`src/rtl/fetch_predict_unit.sv`:
```
// Fetch stage with a direct-mapped BTB and 2-bit saturating branch predictor.
// Optional macro FETCH_BTB_EN enables the BTB; without it fetch is strictly sequential.
module fetch_predict_unit #(
    parameter logic [31:0] PC_INIT   = 32'h0000_0000,
    parameter int          BTB_DEPTH = 16
) (
    input  logic        CLK,
    input  logic        nRST,
    input  logic        ihit,
    input  logic [31:0] imemload,
    output logic [31:0] imemaddr,
    output logic        imemREN,
    input  logic        stall,
    input  logic        flush,
    input  logic [31:0] flush_pc,
    input  logic        halt,
    input  logic        upd_en,
    input  logic [31:0] upd_pc,
    input  logic [31:0] upd_target,
    input  logic        upd_taken,
    output logic        fd_valid,
    output logic [31:0] fd_instr,
    output logic [31:0] fd_pc,
    output logic [31:0] fd_npc,
    output logic        fd_pred_taken,
    output logic [31:0] fd_pred_target
);

    localparam int IDX_W = $clog2(BTB_DEPTH);
    localparam int TAG_W = 30 - IDX_W;

    logic [31:0] pc;
    logic [31:0] pc_plus4;
    logic [31:0] next_pc;
    logic        halted;
    logic        halting;
    logic        pred_taken;
    logic [31:0] pred_target;

    assign pc_plus4 = pc + 32'd4;
    assign imemaddr = pc;
    assign imemREN  = !halted;
    assign halting  = halted | halt;
    assign next_pc  = pred_taken ? pred_target : pc_plus4;

`ifdef FETCH_BTB_EN
    logic [BTB_DEPTH-1:0] btb_valid;
    logic [TAG_W-1:0]     btb_tag    [BTB_DEPTH];
    logic [31:0]          btb_target [BTB_DEPTH];
    logic [1:0]           btb_cnt    [BTB_DEPTH];

    logic [IDX_W-1:0] rd_idx;
    logic [TAG_W-1:0] rd_tag;
    logic [IDX_W-1:0] wr_idx;
    logic [TAG_W-1:0] wr_tag;
    logic             wr_hit;
    logic             unused_upd;

    assign rd_idx = pc[IDX_W+1:2];
    assign rd_tag = pc[31:IDX_W+2];
    assign wr_idx = upd_pc[IDX_W+1:2];
    assign wr_tag = upd_pc[31:IDX_W+2];
    assign wr_hit = btb_valid[wr_idx] && (btb_tag[wr_idx] == wr_tag);

    assign unused_upd = ^upd_pc[1:0];

    // Lookup reads the pre-update array, so a same-cycle write is seen next cycle.
    assign pred_taken  = btb_valid[rd_idx]
                       && (btb_tag[rd_idx] == rd_tag)
                       && btb_cnt[rd_idx][1];
    assign pred_target = pred_taken ? btb_target[rd_idx] : 32'h0;

    always_ff @(posedge CLK) begin
        if (!nRST) begin
            btb_valid <= '0;
            for (int i = 0; i < BTB_DEPTH; i++) begin
                btb_cnt[i]    <= 2'b00;
                btb_tag[i]    <= '0;
                btb_target[i] <= 32'h0;
            end
        end else if (upd_en) begin
            if (wr_hit) begin
                if (upd_taken) begin
                    if (btb_cnt[wr_idx] != 2'b11) begin
                        btb_cnt[wr_idx] <= btb_cnt[wr_idx] + 2'b01;
                    end
                    btb_target[wr_idx] <= upd_target;
                end else if (btb_cnt[wr_idx] != 2'b00) begin
                    btb_cnt[wr_idx] <= btb_cnt[wr_idx] - 2'b01;
                end
            end else if (upd_taken) begin
                btb_valid[wr_idx]  <= 1'b1;
                btb_tag[wr_idx]    <= wr_tag;
                btb_target[wr_idx] <= upd_target;
                btb_cnt[wr_idx]    <= 2'b10;
            end
        end
    end
`else
    logic unused_upd;

    assign pred_taken  = 1'b0;
    assign pred_target = 32'h0;
    assign unused_upd  = ^{upd_en, upd_pc, upd_target, upd_taken};
`endif

    // Priority: reset, halt (sticky), flush, stall, then fetch or bubble.
    always_ff @(posedge CLK) begin
        if (!nRST) begin
            pc             <= PC_INIT;
            halted         <= 1'b0;
            fd_valid       <= 1'b0;
            fd_instr       <= 32'h0;
            fd_pc          <= PC_INIT;
            fd_npc         <= PC_INIT + 32'd4;
            fd_pred_taken  <= 1'b0;
            fd_pred_target <= 32'h0;
        end else if (halting) begin
            halted   <= 1'b1;
            fd_valid <= 1'b0;
        end else if (flush) begin
            pc       <= flush_pc;
            fd_valid <= 1'b0;
        end else if (!stall) begin
            if (ihit) begin
                pc             <= next_pc;
                fd_valid       <= 1'b1;
                fd_instr       <= imemload;
                fd_pc          <= pc;
                fd_npc         <= pc_plus4;
                fd_pred_taken  <= pred_taken;
                fd_pred_target <= pred_target;
            end else begin
                fd_valid <= 1'b0;
            end
        end
    end

endmodule
```
`config.mk`:
```
export PLATFORM = asap7
export DESIGN_NAME = fetch_predict_unit
export DESIGN_NICKNAME = d
export VERILOG_FILES = /design/src/rtl/fetch_predict_unit.sv
export SDC_FILE = /design/constraint.sdc
export NUM_CORES = 1
export LEC_CHECK = 0
export BUFFER_PORTS_ARGS = -buffer_cell BUFx2_ASAP7_75t_R
export CAP_MARGIN = 30
export CORE_UTILIZATION = 46
export CORNER = BC
export CTS_BUF_LIST = BUFx4_ASAP7_75t_R BUFx8_ASAP7_75t_R
export CTS_CLUSTER_SIZE = 16
export DETAILED_ROUTE_END_ITERATION = 16
export GPL_ROUTABILITY_DRIVEN = 1
export GPL_TIMING_DRIVEN = 0
export PLACE_DENSITY = 0.85
export SLEW_MARGIN = 20
export SYNTH_ARGS = -nofsm -noshare
export SYNTH_HDL_FRONTEND = slang
export SYNTH_SLANG_ARGS = --single-unit
```
`constraint.sdc`:
```
# times in ps, capacitances in fF
create_clock -name CLK -period 220 [get_ports CLK]
set_input_delay 11 -clock CLK [delete_from_list [all_inputs] [get_ports CLK]]
set_output_delay 11 -clock CLK [all_outputs]
set_load 10 [all_outputs]
```
Word-level counts from Yosys, hierarchy flattened:

Cells that the tools add are included.
Widths: inputs -> output; s select.

* reduce and logical (&&, ||, !) cells: 5
* mux-type cells: 4
* add/sub/neg operators: 1
* bitwise logic cells: 5
* equality and inequality tests: 1

Operators by type and width (number)
* $mux 32: 3
* $add 32x3->32 const B: 1
* $not 1->1: 4
* $reduce_and 4->1: 1
* $reduce_and 3->1: 1
* $reduce_or 3->1: 1
* $ne 2x1->1 const B: 1
* $reduce_bool 2->1: 1
* $logic_not 1->1: 1
* $mux 1: 1
* $or 1x1->1: 1

* output and inout bits: 163
* bits of input ports: 136
* bits in registers: 130

Longest topological paths before layout:

Gate-level depths: netlist (run 1).

* word-level depth: 4
* gate-level depth with buffers: 8
* depth with buffers taken out: 5

Worst setup path after synthesis (run 1):

OpenSTA, ideal clock, no wires.

* path kind: reg2reg
* start point: reg halted
* end point: reg fd_npc[10]
* path slack: -1.2 ps
* data required time: 204.8 ps
* stages on the path, launching flop included: 7
* arrival time: 206.0 ps
* cells stage by stage: DFFHQNx1 NAND2x1 OR4x1 BUFx2 BUFx2 BUFx2 OA211x2

* word-level cells in the longest chain between the ends: 3

Ends and longest elaborated chain
* start, declared: RTL line 35 `logic halted;`
* start signal, assigned: RTL line 111 `halted <= 1'b0;`
* start signal, assigned: RTL line 119 `halted <= 1'b1;`
* $or 1x1->1: RTL line 43 `assign halting = halted | halt;`
* $not 1->1 (no line)
* $reduce_and 4->1 (no line)
* end signal, assigned: RTL line 115 `fd_npc <= PC_INIT + 32'd4;`
* end signal, assigned: RTL line 130 `fd_npc <= pc_plus4;`
* end, declared: RTL line 24 `output logic [31:0] fd_npc,`

No other way between the ends.
A chain may end at the register's enable or synchronous reset.

Final worst setup path (run 1):

* start point: reg pc[2] (netlist: imemaddr[2])
* end point: reg fd_npc[16]

* word-level cells in the longest chain between the ends: 1

Ends and longest elaborated chain
* start, declared: RTL line 32 `logic [31:0] pc;`
* start signal, assigned: RTL line 122 `pc <= flush_pc;`
* start signal, assigned: RTL line 126 `pc <= next_pc;`
* $add 32x3->32: RTL line 40 `assign pc_plus4 = pc + 32'd4;`

No other way between the ends.

==> results.md, run 1 <==
- H-tree depth: 4
- Dpl hpwl: 1.90 mm
- Fin area: 126 µm²
- Status: finished, final reports clean
- Number of diodes: 0
- Hold crit path type: primary input to flop
- Area grow syn2layout: 35.6%
- TritonCTS buffer count: 17
- CP max FO: 6
- Netlist area before placement: 92.6 µm²
- Setup TNS: 0 ps
- DRT iter0 DRCs: 171
- Sequential fraction of the synthesis area: 40.3%
- Area taken by multi-input logic gates: 42.4 µm²
- Wire per inst: 2.10 µm
- Slew of the pin with the lowest slew margin: 55.8 ps
- Die Span X: 16.2 µm
- Via density: 6.73
- Filler instances: 997
- Dpl cell area: 112 µm²
- Skew final: 3.56 ps
- Reg2Reg Launch Point: imemaddr[2]$_SDFFE_PN0P_
- Unique masters post-synth: 26
- Max Slew Vio Count: 0
- # port buffers: 199
- Detail Route Antenna Nets: 0
- YS warnings: 1
- Hold Crit Start: imemload[16]
- Dominant cell type by area after synthesis: DFFHQNx1
- Worst-Skew Late Latency: 58 ps
- DRC viols: 0
- # IOs: 299
- CTS tree: done
- # rows: 52
- CP Data Required Time: 275 ps
- CP Launch Type: flop
- Routed wire length: 2.65 mm
- Crit share post-route: 98.6%
- Clock tree root driver cell: BUFx4
- Fin. Hold Viols: 0
- Overall Global Routing Usage: 12.0%
- Final Power: 2.24 mW
- PwrDens: 17800 nW/µm²
- Max rail drop VDD: 5.72 mV
- CP Capture Type: flop
- NumNets Final: 1280
- Worst R2R Setup Slack: 3 ps
- Die Area: 262 µm²
- Syn Area/Cell: 0.120 µm²
- RSZ-0062 raised after global routing: yes
- Main area contributors after synthesis: DFFHQNx1, OA211x2, BUFx2
- GPL Wtd Cong: 0.597
- Crit. Startpoint: imemaddr[2]$_SDFFE_PN0P_
- Core Area: 199 µm²
- Fmax: 4610 MHz
- Final setup fails: 0
- Maximum clock path buffer count: 2
- Mapped Cells: 770
- Initial core utilization: 46.6%
- Slew HR: 82.6%
- TritonRoute pass-1 iters: 4
- Crit path DAT: 272 ps
- Tmin final: 217 ps
- Maxcap violations: 0
- Placed cells: 1105
- Largest net degree at the start of global routing: 17
- Clock Sinks: 128
- First-pass GRT wire length: 3.97 mm
- Reg clk slew, reported paths: 12 ps
- GR Overflow Total: 0
- Top cell type's share of synthesized area: 40.3%
- Vias in the first global route: 7826
- Vert. Die Dim: 16.2 µm
- Sequential Area: 37.4 µm²
- Post-Layout Cell Count: 1261
- Leak: 88.1 nW
- Critical path type: flop to flop
- Via count: 8487
- Final hold slack: 2.30 ps
- Yosys reg bits: 128
- Share of cells above drive strength 1: 57.8%
## final timing paths
path	endpoint	cells after the start
max	fd_npc[16]$_SDFFE_PN0P_	7
min	fd_instr[16]$_SDFFE_PN0P_	4
min reg2reg	fd_npc[2]$_SDFFE_PN1P_	2
max reg2reg	fd_npc[16]$_SDFFE_PN0P_	7
## sequential cells by signal (all words and copies together) (netlist names)
register / count
imemaddr: 32
fd_instr: 32
fd_npc: 30
fd_pc: 32
fd_valid: 1
halted: 1
## cell usage after synthesis
cell	n
OA21x2	45
OR5x1	3
OR4x1	15
BUFx2	88
AO21x1	39
AO31x2	2
AND2x2	28
AND4x1	7
TIELOx1	1
NOR2x1	7
XNOR2x2	8
OR2x2	46
NAND2x1	59
INVx1	131
AND5x1	2
AOI21x1	7
AO221x1	2
DFFHQNx1	128
AOI211x1	5
OA211x2	85
OAI21x1	9
OR3x1	25
AO32x1	3
AND3x1	17
XNOR2x1	3
BUFx6f	5
## routing by layer
| metal | global-route usage [%] | wire [µm] | vias up |
|---|---|---|---|
| M2 | 25.6 | 890 | 4314 |
| M5 | 4.34 | 136 | 2 |
| M4 | 5.50 | 400 | 166 |
| M3 | 23.3 | 1230 | 798 |
| M7 | 0.0217 | 0 | - |
| M6 | 0.0240 | 0 | 0 |
| M1 | - | - | 3207 |
## placed cells by master, fill, tap and decap left out, drive strengths merged
cell    netlist  final
BUF          93    442
INV         131    137
DFFHQN      128    128
OA211        85     85
NAND2        59     59
OR2          46     46
OA21         45     45
AO21         39     39
TIELO         1     33
AND2         28     28
OR3          25     25
AND3         17     17
OR4          15     15
XNOR2        11     11
OAI21         9      9
AOI21         7      7
AND4          7      7
NOR2          7      7
AOI211        5      5
OR5           3      3
AO32          3      3
AO221         2      2
AND5          2      2
AO31          2      2
## stage by stage
step / util (%) / setup slack [ps]
floorplan: - / 2.60
global placement: 56.1 / -16.6
detailed placement: 56.1 / -17.5
CTS: 62.5 / 0.658
global route: 63.2 / -0.560
finish: 63.2 / 3.12
## cell type report
| class | instances | share of cell area [%] |
|---|---|---|
| Timing Repair Buffer | 323 | 19.0 |
| Clock buffer | 26 | 3.22 |
| Sequential cell | 128 | 29.8 |
| Inverter | 131 | 4.56 |
| Tap cell | 104 | 2.42 |
| Clock inverter | 6 | 0.302 |
| Tie cell | 33 | 1.15 |
| Buffer | 93 | 5.78 |
| Multi-Input combinational cell | 417 | 33.8 |
## power by group
group	total [mW]	switching [mW]	internal, mW
Combinational	0.477	0.290	0.186
Clock	0.813	0.339	0.475
Sequential	0.947	0.0247	0.923
Total	2.24	0.654	1.58
## worst max-delay path: stages (launching register included)
cell and delay, ps:
DFFHQNx1 37, BUFx6f 15, OR5x1 35, OR4x1 37
BUFx6f 20, BUFx4 24, AO21x1 19, OA211x2 26
## logic make-up (layout without fill, tap and decap cells)
logic type	Yosys count	count (layout)	synth area share, %
buf+inv	224	579	13.9
simple gates	209	209	20.3
compound gates	197	197	23.5
flops	128	128	40.3
xor+xnor	11	11	1.95
other cells	1	33	0.0473
## repair_timing
item / 4_1_cts / 5_1_grt
gates resized for setup: 6 / 3
hold buffers: 97 / 10
endpoints found under the setup margin: 23 / 21
setup buffers: 10 / 5
gates cloned: 1 / 1
hold endpoints to repair: 65 / 10
pin swaps: 5 / 9
(Power assumes the default switching activity.)
==> run 2: changes to the inputs <==
- GPL_TIMING_DRIVEN: 0 -> default
==> run 2 against run 1 <==
  * Count of clock-buffer cells in the layout down 6
  * Sequential cell count unchanged
  * Critical path type unchanged
  * Routed wire length shrank 11%
==> results.md, run 2 (synthesis results as in run 1) <==
- Status: finished, final reports clean
- Crit share post-route: 96.6%
- Placed cells: 1060
- Crit path DAT: 265 ps
- Worst-Skew Late Latency: 58 ps
- Share of cells above drive strength 1: 55.1%
- # port buffers: 199
- Maxcap violations: 0
- Slowest CP cell: OR4x1
- Die Area: 262 µm²
- Fin area: 121 µm²
- CP max FO: 11
- Reg clk slew, reported paths: 12 ps
- Critical path's largest stage delay: 40 ps
- Setup TNS: 0 ps
- Clock Sinks: 128
- NumNets Final: 1219
- Hold crit path type: primary input to flop
- CP delay by family, top: simple AND/OR/NAND/NOR gates
- First-pass GRT wire length: 3.64 mm
- Reg2Reg Launch Point: imemaddr[6]$_SDFFE_PN0P_
- Number of diodes: 0
- Vias in the first global route: 7374
- FF-to-FF End: imemaddr[25]$_SDFFE_PN0P_
- GPL Wtd Cong: 0.579
- Hold Crit Start: flush_pc[19]
- Filler instances: 944
- GR Overflow Total: 0
- DRT iter0 DRCs: 182
- Commonest cells after routing, fill and taps aside: BUFx2, INVx1, DFFHQNx1, OA211x2, NAND2x1
- Fmax: 4700 MHz
- Clock tree root driver cell: BUFx4
- Post-CTS setup buffers: 0
- Final WS setup: 7.38 ps
- Slew HR: 63.9%
- Detail Route Antenna Nets: 0
- Crit. Startpoint: imemaddr[6]$_SDFFE_PN0P_
- Wire per inst: 1.96 µm
- Core Area: 199 µm²
- Buf/Inv on CP: 1
- Maximum clock path buffer count: 2
- Skew final: 4.16 ps
- CP Launch Type: flop
- CP Capture Type: flop
- Max Slew Vio Count: 0
- # IOs: 299
- Worst-case reg-to-reg path depth: 6
- PwrDens: 17900 nW/µm²
- Initial core utilization: 46.6%
- RSZ-0062 raised after global routing: no
- Largest net degree at the start of global routing: 74
- Fin. Hold Viols: 0
- # rows: 52
- DRC viols: 0
- Via density: 6.61
- Max rail drop VDD: 5.41 mV
- CP Cell Sequence: OR5x1 -> BUFx6f -> OR4x1 -> OR3x1 -> XNOR2x1 -> AO21x1
- Overall Global Routing Usage: 10.8%
- Final setup fails: 0
- Slew of the pin with the lowest slew margin: 115 ps
- Worst hold endpoint: imemaddr[19]$_SDFFE_PN0P_
- Leak: 84.3 nW
- Routed wire length: 2.35 mm
- Vert. Die Dim: 16.2 µm
- Area grow syn2layout: 31.0%
- Tmin final: 213 ps
- TritonCTS buffer count: 17
- Hold depth: 5
- CP Data Required Time: 272 ps
- Critical path type: flop to flop
- Die Span X: 16.2 µm
- TritonRoute pass-1 iters: 4
- Most common cell after layout, fill and taps aside: BUFx2
- H-tree depth: 4
- Worst R2R Setup Slack: 7 ps
- Post-cts gate resize count: 0
- Dpl hpwl: 1.65 mm
- Place WS: 5.20 ps
- Via count: 7924
- Post-Layout Cell Count: 1199
- CTS tree: done
- Dpl cell area: 109 µm²
## run 2: cell count changes in the layout (fill, tap and decap cells not counted), moves of 2 or more
cell / previous run / this run
DFFHQNx1: 123 / 127
INVx3: 2 / 5
DFFHQNx2: 5 / 1
BUFx8: 19 / 17
BUFx4: 8 / 3
BUFx2: 395 / 307
BUFx3: 14 / 41
INVx4: 0 / 3
## run 2: metal layers
layer	track usage [%]	vias up	wire length, µm
M1	-	3084	-
M2	23.5	4057	824
M3	20.4	624	1090
M4	5.06	159	313
M5	4.00	0	124
M6	0	0	0
M7	0	-	0
## run 2: area by class of cell
class | instances | area (µm²) | share of cell area [%]
multi-input combinational | 417 | 42.4 | 34.9
sequential | 128 | 37.3 | 30.8
timing repair buffer | 355 | 27.3 | 22.5
inverter | 131 | 5.73 | 4.73
clock buffer | 20 | 3.28 | 2.71
tap | 104 | 3.03 | 2.50
tie | 33 | 1.44 | 1.19
clock inverter | 11 | 0.802 | 0.661
## run 2: per-stage QoR
stage          total power, mW  utilization [%]  hold slack [ps]
6_report                  2.17             61.0             2.81
5_1_grt                   2.22             61.0           -0.155
4_1_cts                   2.17             60.6           0.0556
3_5_place_dp              1.39             55.0             33.9
3_3_place_gp              1.39             55.0             33.6
2_1_floorplan             1.31                -             22.1
## run 2: worst reg2reg max path, delay by kind of cell, from the launching register on
kind	cells	stage delay [ps]
and+or+nand+nor	3	115
DFF	1	38
xor gates and xnor gates	1	20
buffers and inverters	1	19
AOI/OAI and AO/OA	1	16
## run 2: worst max path at each step
stage / endpoint / depth (start not counted)
4_1_cts: imemaddr[25]$_SDFFE_PN0P_ / 6
3_5_place_dp: fd_npc[25]$_SDFFE_PN0P_ / 6
6_report: imemaddr[25]$_SDFFE_PN0P_ / 6
3_3_place_gp: imemaddr[15]$_SDFFE_PN0P_ / 6
5_1_grt: imemaddr[25]$_SDFFE_PN0P_ / 6
2_1_floorplan: fd_npc[27]$_SDFFE_PN0P_ / 7
## run 2: repair_timing
item | CTS | global route
endpoints found under the hold margin | 66 | 11
setup endpoints to repair | 0 | 0
hold buffers | 97 | 11
## run 2: power by group
group / internal, mW / switching, mW / total [mW]
combinational: 0.180 / 0.289 / 0.470
sequential: 0.922 / 0.0169 / 0.939
clock: 0.405 / 0.354 / 0.759
